File: src/rtl/time_pkg.sv
// Shared definitions for the time-of-day core: field codes, counter limits
// and the binary-hour to BCD helper used by the display decode.
package time_pkg;

  typedef enum logic [1:0] {
    FLD_SEC  = 2'd0,
    FLD_MIN  = 2'd1,
    FLD_HOUR = 2'd2
  } field_e;

  localparam int unsigned SEC_MAX  = 59;
  localparam int unsigned MIN_MAX  = 59;
  localparam int unsigned HOUR_MAX = 23;

  // Returns {tens[1:0], units[3:0]} for a binary hour value 0..23.
  function automatic logic [5:0] hour_to_bcd(input logic [4:0] h);
    logic [1:0] tens;
    logic [3:0] units;
    if (h >= 5'd20) begin
      tens  = 2'd2;
      units = 4'(h - 5'd20);
    end else if (h >= 5'd10) begin
      tens  = 2'd1;
      units = 4'(h - 5'd10);
    end else begin
      tens  = 2'd0;
      units = 4'(h);
    end
    return {tens, units};
  endfunction

endpackage

File: src/rtl/bcd_pair_cnt.sv
// Two-digit BCD counter wrapping at TENS_MAX/UNITS_MAX back to 00.
// clr has priority over inc; carry flags the wrapping increment.
module bcd_pair_cnt
  import time_pkg::*;
#(
  parameter int unsigned TENS_W    = 3,
  parameter int unsigned TENS_MAX  = SEC_MAX / 10,
  parameter int unsigned UNITS_MAX = SEC_MAX % 10
) (
  input  logic              clk,
  input  logic              rst_n,
  input  logic              inc,
  input  logic              clr,
  output logic [TENS_W-1:0] tens,
  output logic [3:0]        units,
  output logic              carry
);

  logic [TENS_W-1:0] tens_q, tens_d;
  logic [3:0]        units_q, units_d;
  logic              at_max;

  assign at_max = (tens_q == TENS_W'(TENS_MAX)) && (units_q == 4'(UNITS_MAX));

  always_comb begin
    tens_d  = tens_q;
    units_d = units_q;
    if (clr) begin
      tens_d  = '0;
      units_d = '0;
    end else if (inc) begin
      if (at_max) begin
        tens_d  = '0;
        units_d = '0;
      end else if (units_q == 4'd9) begin
        tens_d  = tens_q + 1'b1;
        units_d = '0;
      end else begin
        units_d = units_q + 1'b1;
      end
    end
  end

  always_ff @(posedge clk or negedge rst_n) begin
    if (!rst_n) begin
      tens_q  <= '0;
      units_q <= '0;
    end else begin
      tens_q  <= tens_d;
      units_q <= units_d;
    end
  end

  assign tens  = tens_q;
  assign units = units_q;
  assign carry = inc & ~clr & at_max;

endmodule

File: src/rtl/time_keeper_p.sv
// Time-of-day core: tick prescaler, BCD sec/min, binary hour with 12/24 h
// decode, run/set control with switch edge detect and a day-rollover pulse.
module time_keeper_p
  import time_pkg::*;
#(
  parameter int unsigned TICK_DIV = 1000
) (
  input  logic       CLK,
  input  logic       RST,
  input  logic       TIMESET_RUN,
  input  logic       SW_F1,
  input  logic       SW_F2,
  input  logic       MODE_24H,
  output logic       TIM_AMPM,
  output logic [1:0] TIM_HOURHIGH,
  output logic [3:0] TIM_HOURLOW,
  output logic [2:0] TIM_MINHIGH,
  output logic [3:0] TIM_MINLOW,
  output logic [2:0] TIM_SECHIGH,
  output logic [3:0] TIM_SECLOW,
  output logic [1:0] TIM_FIELD,
  output logic       DAY_TICK
);

  localparam int unsigned PW = (TICK_DIV > 1) ? $clog2(TICK_DIV) : 1;

  logic [PW-1:0] presc_q, presc_d;
  logic [4:0]    hour_q, hour_d;
  field_e        field_q, field_d;
  logic          f1_prev_q, f1_prev_d;
  logic          f2_prev_q, f2_prev_d;
  logic          set_prev_q, set_prev_d;
  logic          day_tick_q, day_tick_d;

  logic run, set_entry, set_act;
  logic f1_edge, f2_edge, tick;
  logic sec_inc, sec_clr, sec_carry;
  logic min_inc, min_carry;
  logic [4:0] disp_hour;
  logic [5:0] hour_bcd;

  // set_prev distinguishes the mode-entry cycle, where switch edges are dropped.
  assign run       = ~TIMESET_RUN;
  assign set_entry = TIMESET_RUN & ~set_prev_q;
  assign set_act   = TIMESET_RUN & set_prev_q;
  assign f1_edge   = SW_F1 & ~f1_prev_q;
  assign f2_edge   = SW_F2 & ~f2_prev_q;
  assign tick      = run & (presc_q == PW'(TICK_DIV - 1));

  assign sec_inc = tick;
  assign sec_clr = set_act & f2_edge & (field_q == FLD_SEC);
  assign min_inc = (run & sec_carry) | (set_act & f2_edge & (field_q == FLD_MIN));

  bcd_pair_cnt #(
    .TENS_W   (3),
    .TENS_MAX (SEC_MAX / 10),
    .UNITS_MAX(SEC_MAX % 10)
  ) u_sec (
    .clk  (CLK),
    .rst_n(RST),
    .inc  (sec_inc),
    .clr  (sec_clr),
    .tens (TIM_SECHIGH),
    .units(TIM_SECLOW),
    .carry(sec_carry)
  );

  bcd_pair_cnt #(
    .TENS_W   (3),
    .TENS_MAX (MIN_MAX / 10),
    .UNITS_MAX(MIN_MAX % 10)
  ) u_min (
    .clk  (CLK),
    .rst_n(RST),
    .inc  (min_inc),
    .clr  (1'b0),
    .tens (TIM_MINHIGH),
    .units(TIM_MINLOW),
    .carry(min_carry)
  );

  always_comb begin
    presc_d    = '0;
    hour_d     = hour_q;
    day_tick_d = 1'b0;
    field_d    = field_q;
    f1_prev_d  = SW_F1;
    f2_prev_d  = SW_F2;
    set_prev_d = TIMESET_RUN;

    if (run) begin
      presc_d = tick ? '0 : presc_q + 1'b1;
      if (min_carry) begin
        if (hour_q == 5'(HOUR_MAX)) begin
          hour_d     = '0;
          day_tick_d = 1'b1;
        end else begin
          hour_d = hour_q + 5'd1;
        end
      end
    end else if (set_act && f2_edge && (field_q == FLD_HOUR)) begin
      hour_d = (hour_q == 5'(HOUR_MAX)) ? '0 : hour_q + 5'd1;
    end

    // F2 has already been applied to the old field above, so advancing here is safe.
    if (set_entry) begin
      field_d = FLD_SEC;
    end else if (set_act && f1_edge) begin
      unique case (field_q)
        FLD_SEC: field_d = FLD_MIN;
        FLD_MIN: field_d = FLD_HOUR;
        default: field_d = FLD_SEC;
      endcase
    end
  end

  always_ff @(posedge CLK or negedge RST) begin
    if (!RST) begin
      presc_q    <= '0;
      hour_q     <= '0;
      field_q    <= FLD_SEC;
      f1_prev_q  <= 1'b0;
      f2_prev_q  <= 1'b0;
      set_prev_q <= 1'b0;
      day_tick_q <= 1'b0;
    end else begin
      presc_q    <= presc_d;
      hour_q     <= hour_d;
      field_q    <= field_d;
      f1_prev_q  <= f1_prev_d;
      f2_prev_q  <= f2_prev_d;
      set_prev_q <= set_prev_d;
      day_tick_q <= day_tick_d;
    end
  end

  always_comb begin
    disp_hour = hour_q;
    if (!MODE_24H) begin
      if (hour_q == 5'd0) begin
        disp_hour = 5'd12;
      end else if (hour_q > 5'd12) begin
        disp_hour = hour_q - 5'd12;
      end
    end
  end

  assign hour_bcd     = hour_to_bcd(disp_hour);
  assign TIM_HOURHIGH = hour_bcd[5:4];
  assign TIM_HOURLOW  = hour_bcd[3:0];
  assign TIM_AMPM     = (hour_q >= 5'd12);
  assign TIM_FIELD    = field_q;
  assign DAY_TICK     = day_tick_q;

endmodule
File: config.mk
export PLATFORM = asap7
export DESIGN_NAME = time_keeper_p
export DESIGN_NICKNAME = d
export VERILOG_FILES = /design/src/rtl/time_pkg.sv /design/src/rtl/bcd_pair_cnt.sv /design/src/rtl/time_keeper_p.sv
export SDC_FILE = /design/constraint.sdc
export NUM_CORES = 1
export LEC_CHECK = 0
export BUFFER_PORTS_ARGS = -buffer_cell BUFx2_ASAP7_75t_R
export CORE_UTILIZATION = 62
export CORNER = TC
export DETAILED_ROUTE_END_ITERATION = 8
export MAX_ROUTING_LAYER = M5
export PLACE_DENSITY = 0.9
export REMOVE_ABC_BUFFERS = 1
export SLEW_MARGIN = 20
export SYNTH_ARGS = -nofsm -noshare
export SYNTH_HDL_FRONTEND = slang
export SYNTH_SLANG_ARGS = --single-unit
File: constraint.sdc
# times in ps, capacitances in fF
create_clock -name CLK -period 1005 [get_ports CLK]
set_input_delay 100.5 -clock CLK [delete_from_list [all_inputs] [get_ports CLK]]
set_output_delay 100.5 -clock CLK [all_outputs]
set_load 2 [all_outputs]
==> impl_metrics.toml, run 1 <==
[yosys]
yosysSeqAreaShare = 0.449
fraction_of_synthesized_cell_area_in_xor_and_xnor_cells = 0.0440
synthDominantCellAreaShare = 0.449
synth_cells = 210
ys_types = 34
synth-seq-cells = 35
syn_area_per_cell_um2 = 0.141
synth_comb_area_leader = "simple AND/OR/NAND/NOR gates"
synth.yosys.warnings = 1
synth_largest_area_cell = "DFFASRHQNx1_ASAP7_75t_R"
synthTopCellsByArea = "DFFASRHQNx1_ASAP7_75t_R (45%), AND3x1_ASAP7_75t_R (4.4%), INVx1_ASAP7_75t_R (4.0%), OR3x1_ASAP7_75t_R (3.9%), OA21x2_ASAP7_75t_R (3.8%)"
netlist_area_pre_place_um2 = 29.5
yosys.area_share.simple = 0.298
synth_compound_gate_area_share = 0.139
post_synth_fa_ha_maj_area_fraction = 0

[critical_path]
cp.arrival_ps = 343
cpMaxStageDelayCell = "DFFASRHQNx1_ASAP7_75t_R"
reg2reg_slack_ps = 652
critical_path.max_stage_delay_ps = 106
critPathLaunchType = "flop"
critical_path.cell_chain = "NAND2x1 -> OR2x2 -> OA21x2 -> NOR2x1 -> AO21x1 -> XNOR2x2 -> BUFx2"
timing.critical_path.required_ps = 905
critical_register_to_register_path_endpoint = "hour_q[3]"
timing.reg2reg.worst_path_depth = 6
end_kind = "primary output"
worst_path_maximum_fanout = 13
crit-reg2reg-launch = "presc_q[0]"
worst-setup-path-type = "flop to primary output"

[timing]
post_route_clock_period_utilization = 0.442
worst_pin_slew_ps = 152
timing_max_transition_violations_final = 0
timing.max_slew.rel_slack = 0.526
final.setup.tns_ps = 0
worst_clock_skew_ps = 6.20
hold_violations = 0
finalSetupViolations = 0
fmax_mhz = 2250
final_period_minus_worst_setup_slack_ps = 444
grt_setup_unrepaired = "no"

[final_layout]
most_frequent_cells_in_the_layout = "DFFASRHQNx1_ASAP7_75t_R (35), TIEHIx1_ASAP7_75t_R (35), BUFx2_ASAP7_75t_R (34)"
count_of_nets_after_finishing = 279
fillerInstances = 251
area.growth.synth_to_final_pct = 17.2
num_antenna_cells = 0
post-route-cell-area_um2 = 34.6
final_layout_size_suffix_gt1_frac = 0.292
final_core_util = 0.748

[floorplan]
die_y_um = 8.90
die_w_um = 8.90
dieArea_um2 = 79.2
starting_density = 0.638
design.core.area_um2 = 46.3
floorplan.rows = 25
ioPinCount = 30

[global_routing]
total_routing_usage_gr = 0.106
global_route_wire_length_before_repair_um = 811
largest_net_degree_at_the_start_of_global_routing = 36
overflow = 0
number_of_global_route_vias_before_repair = 1896

[clock_network]
number_of_sinks_driven_by_the_clock_tree = 35
clock_tree_from_tritoncts = "done"
cts_resized = 0
cts.hold.buffers_added = 0
cts.repair_timing.setup_buffer_count = 0
cts.clk_slew.worst_paths_ps = 38
cts_max_path_buffers = 2
htreeDepth = 2
cts_inserted_buffers = 5
worst_skew_pair.late_latency_ps = 54
clock-root-buffer = "BUFx2_ASAP7_75t_R"

[detailed_routing]
drtPass1Iterations = 4
detail_route_m3_wl_um = 252
detail_route_m4_wl_um = 51
iteration_0_drc_count_of_the_detailed_router = 43
drt-total-wl_um = 497
routedLengthm2_um = 174
post-route-drc-count = 0
route.antenna.remaining_nets = 0
top_routing_layer_in_use = "M5"
route.detailed.vias_per_inst = 6.56
route.vias.total = 2124
route.detailed.wl_per_inst_um = 1.53

[placement]
post_dp_cell_area_um2 = 33.9
placement.io_buffers = 29
detailed_place_hpwl_um = 371
routabilityCongestion = 0.586

[pwr]
ir_drop_v = 0.000705
leakage_power_total_nw = 23.2
power_w = 0.0000998
power_density_nw_per_um2 = 2880

[hold_path]
hold_path_startpoint = "SW_F1"
whs_path_depth = 1
type_of_the_tightest_min_delay_check = "input port to flop"
hold-path-endpoint = "f1_prev_q"

[status]
outcome = "complete, no violations"

[flow_run]
maxCapViolations = 0
-- kinds of logic after synthesis --
logic type / after synthesis
AND/OR/NAND/NOR: 92
AO/OA/AOI/OAI: 38
buffers and inverters: 36
flip-flops: 35
XOR/XNOR: 8
other: 1
-- power breakdown --
group	total (W)	internal [W]	switching [W]
sequential	0.0000419	0.0000345	0.00000744
combinational	0.0000325	0.0000163	0.0000162
clock	0.0000253	0.0000102	0.0000151
-- how the worst max path moves through the flow --
| stage | startpoint | end | slack, ps | cells past startpoint |
|---|---|---|---|---|
| after floorplan | TIMESET_RUN | hour_q[3] | 649 | 6 |
| after global placement | TIMESET_RUN | hour_q[3] | 611 | 7 |
| after detailed placement | TIMESET_RUN | hour_q[3] | 608 | 7 |
| after CTS | hour_q[2] | TIM_HOURLOW[1] | 562 | 7 |
| after global routing | hour_q[2] | TIM_HOURLOW[1] | 549 | 7 |
| final | hour_q[2] | TIM_HOURLOW[1] | 561 | 7 |
-- layout make-up --
type                            count  area [µm²]  share of cell area
Clock buffer                        6       0.569              0.0164
Tap cell                           50        1.46              0.0421
Tie cell                           35        1.53              0.0442
Sequential cell                    35        13.3               0.383
Timing Repair Buffer               29        2.11              0.0611
Multi-Input combinational cell    138        14.2               0.410
Inverter                           29        1.30              0.0375
Clock inverter                      2       0.175             0.00505
-- Yosys cell counts (all sizes together) --
library cell / number
AND2: 9
NAND2: 11
OR5: 8
OA211: 1
AO21: 11
OAI22: 2
AND5: 1
NOR2: 12
AND4: 3
INV: 29
OAI21: 8
OR3: 13
AOI21: 3
TIEHI: 1
NOR3: 3
AND3: 15
XOR2: 2
OR4: 9
OR2: 8
OA21: 11
XNOR2: 6
OA31: 1
DFFASRHQN: 35
BUF: 7
AO32: 1
-- state kept, by name (all words and copies together) (netlist names) --
name,flops
DAY_TICK,1
f2_prev_q,1
set_prev_q,1
u_min.units,4
hour_q,5
u_min.tens,3
TIM_FIELD,2
presc_q,10
u_sec.tens,3
u_sec.units,4
f1_prev_q,1
-- per-stage QoR --
step	std cells	hold WS, ps	worst slack (ps)
after floorplan	237	68.0	649
after global placement	316	71.6	611
after detailed placement	316	72.6	608
after CTS	324	39.8	562
after global routing	324	36.6	549
final	324	40.4	561
-- routing by layer --
layer | track usage | vias to the layer above
M1 | - | 809
M2 | 0.173 | 1150
M3 | 0.164 | 143
M4 | 0.0270 | 22
M5 | 0.0316 | 0
M6 | - | 0
M7 | - | -
-- worst max-delay path: cells and delay by family (launching register included) --
family / cells / cell delay, ps
simple gates: 3 / 80
buf+inv: 1 / 21
xor+xnor: 1 / 29
flops: 1 / 106
compound gates: 2 / 51
Note: power is estimated with default switching activity, not from simulation.
==> inputs of run 2 (changes only) <==
--- a/config.mk
+++ b/config.mk
@@ -6,11 +6,11 @@
 export NUM_CORES = 1
 export LEC_CHECK = 0
 export BUFFER_PORTS_ARGS = -buffer_cell BUFx2_ASAP7_75t_R
-export CORE_UTILIZATION = 62
+export CORE_UTILIZATION = 58
 export CORNER = TC
 export DETAILED_ROUTE_END_ITERATION = 8
 export MAX_ROUTING_LAYER = M5
-export PLACE_DENSITY = 0.9
+export PLACE_DENSITY = 0.85
 export REMOVE_ABC_BUFFERS = 1
 export SLEW_MARGIN = 20
 export SYNTH_ARGS = -nofsm -noshare
==> constraint.sdc (replaced) <==
# times in ps, capacitances in fF
create_clock -name CLK -period 430 [get_ports CLK]
set_input_delay 43 -clock CLK [delete_from_list [all_inputs] [get_ports CLK]]
set_output_delay 43 -clock CLK [all_outputs]
set_load 2 [all_outputs]
==> run 2 against run 1 <==
  * Critical path depth unchanged
  * Clock skew decreased by 1.3 ps
  * Routed wire length decreased by 2.6%
  * Clock-buffer cell count increased by 1
  * Via count decreased by 1.6%
  * Power increased by 140%
  * Hold slack got worse by 34 ps
  * Non-clock buffer count increased by 4
  * Combinational power increased by 150%
  * Clock power increased by 130%
  * Cell count increased by 1.5%
==> impl_metrics.toml, run 2 (same netlist as run 1, synthesis figures left out) <==
[global_routing]
global_route_wire_length_before_repair_um = 808
overflow = 0
number_of_global_route_vias_before_repair = 1818
total_routing_usage_gr = 0.0947
largest_net_degree_at_the_start_of_global_routing = 36

[critical_path]
end_kind = "primary output"
worst_path_maximum_fanout = 13
cp.buffers_inverters = 1
timing.reg2reg.worst_path_depth = 6
worst-setup-path-type = "flop to primary output"
cp.arrival_ps = 337
cpLargestDelayFamily = "flip-flops"
crit-reg2reg-launch = "presc_q[0]"
critical_register_to_register_path_endpoint = "hour_q[4]"
critPathLaunchType = "flop"
critical_path.max_stage_delay_ps = 103
critical_path.cell_chain = "NAND2x1 -> OR2x2 -> OA21x2 -> NOR2x1 -> AO21x1 -> XNOR2x2 -> BUFx2"
timing.critical_path.required_ps = 387
cpMaxStageDelayCell = "DFFASRHQNx1_ASAP7_75t_R"
reg2reg_slack_ps = 80

[detailed_routing]
route.vias.total = 2090
route.detailed.wl_per_inst_um = 1.47
post-route-drc-count = 0
drt-total-wl_um = 484
route.detailed.vias_per_inst = 6.35
iteration_0_drc_count_of_the_detailed_router = 31
route.antenna.remaining_nets = 0
drtPass1Iterations = 3

[clock_network]
cts_inserted_buffers = 5
cts_resized = 0
clock-root-buffer = "BUFx2_ASAP7_75t_R"
htreeDepth = 2
cts.clk_slew.worst_paths_ps = 30
clock_tree_from_tritoncts = "done"
cts_max_path_buffers = 2
number_of_sinks_driven_by_the_clock_tree = 35
worst_skew_pair.late_latency_ps = 52

[hold_path]
hold_path_startpoint = "SW_F1"
hold-path-endpoint = "f1_prev_q"
type_of_the_tightest_min_delay_check = "input port to flop"
whs_path_depth = 2

[timing]
post_route_clock_period_utilization = 0.884
worst_pin_slew_ps = 152
final_period_minus_worst_setup_slack_ps = 380
final.setup.tns_ps = 0
grt_setup_unrepaired = "no"
worst_clock_skew_ps = 4.87
hold_violations = 0
finalSetupViolations = 0
fmax_mhz = 2630
timing_max_transition_violations_final = 0
timing.max_slew.rel_slack = 0.526
setup_slack_ps = 49.8

[pwr]
leakage_power_total_nw = 23.6
power_density_nw_per_um2 = 6710
ir_drop_v = 0.00153

[placement]
detailed_place_hpwl_um = 365
dpl_worst_slack_ps = 84.4
placement.io_buffers = 29
post_dp_cell_area_um2 = 34.0
routabilityCongestion = 0.563

[floorplan]
die_y_um = 9.13
floorplan.rows = 26
ioPinCount = 30
die_w_um = 9.13
design.core.area_um2 = 49.7
dieArea_um2 = 83.4
starting_density = 0.595

[final_layout]
biggestRegsByFlops = "presc_q (10), hour_q (5)"
most_frequent_cells_in_the_layout = "BUFx2_ASAP7_75t_R (37), DFFASRHQNx1_ASAP7_75t_R (35), TIEHIx1_ASAP7_75t_R (35)"
layout.cells.most_common = "BUFx2_ASAP7_75t_R"
post-route-cell-area_um2 = 35.0
count_of_nets_after_finishing = 283
largest_register_ff_count = 10
area.growth.synth_to_final_pct = 18.5
final_layout_size_suffix_gt1_frac = 0.300
final_core_util = 0.704
num_antenna_cells = 0
max_flop_register = "presc_q"

[flow_run]
maxCapViolations = 0

[status]
outcome = "complete, no violations"
[run 2: changes by cell type in the layout (fill, tap and decap cells not counted), sizes merged]
cell and change:
BUF +5, INV -2
[run 2: timing repair]
action / in CTS / in global routing
hold buffers: 3 / 0
endpoints found under the hold margin: 3 / 0
setup endpoints to repair: 0 / 0
setup buffers: 0 / 0
[run 2: power breakdown]
part,leakage [nW],internal (W),total (W),switching [W]
clock network,0.887,0.0000293,0.0000591,0.0000299
logic,17.0,0.0000394,0.0000802,0.0000407
registers,5.67,0.0000808,0.0000953,0.0000146
[run 2: layer usage]
metal / up-vias / GRT usage / wire length, µm
M1: 814 / - / -
M2: 1114 / 0.166 / 185
M3: 139 / 0.143 / 241
M4: 23 / 0.0235 / 41
M5: 0 / 0.0225 / 16
M6: 0 / - / 0
M7: - / - / 0
[run 2: how the worst max path moves through the flow]
stage          startpoint              to  slack, ps  depth (start not counted)
2_1_floorplan  presc_q[0]       hour_q[3]         95                          6
3_3_place_gp   presc_q[0]       hour_q[3]         88                          6
3_5_place_dp   presc_q[0]       hour_q[3]         84                          6
4_1_cts         hour_q[2]  TIM_HOURLOW[1]         52                          7
5_1_grt         hour_q[2]  TIM_HOURLOW[1]         37                          7
6_report        hour_q[2]  TIM_HOURLOW[1]         50                          7
[run 2: final cells by class]
type	instances	area, µm²
Clock buffer	7	0.744
Fill cell	268	14.7
Inverter	29	1.30
Multi-Input combinational cell	138	14.2
Sequential cell	35	13.3
Tap cell	52	1.52
Tie cell	35	1.53
Timing Repair Buffer	33	2.42
[run 2: per-stage QoR]
| stage | hold slack, ps | std cells | total power, W |
|---|---|---|---|
| final | 6.29 | 329 | 0.000235 |
| after global routing | 3.26 | 329 | 0.000243 |
| after CTS | 5.20 | 329 | 0.000236 |
| after detailed placement | 50.0 | 319 | 0.000177 |
| after global placement | 50.6 | 319 | 0.000176 |
| after floorplan | 21.8 | 237 | 0.000154 |
[run 2: worst reg2reg max path: stages, from the launching register on]
cell and delay, ps:
DFFASRHQNx1_ASAP7_75t_R 81, OR3x1_ASAP7_75t_R 47, OR5x1_ASAP7_75t_R 68, OR3x1_ASAP7_75t_R 36
OA21x2_ASAP7_75t_R 33, OR5x1_ASAP7_75t_R 54, OAI21x1_ASAP7_75t_R 11
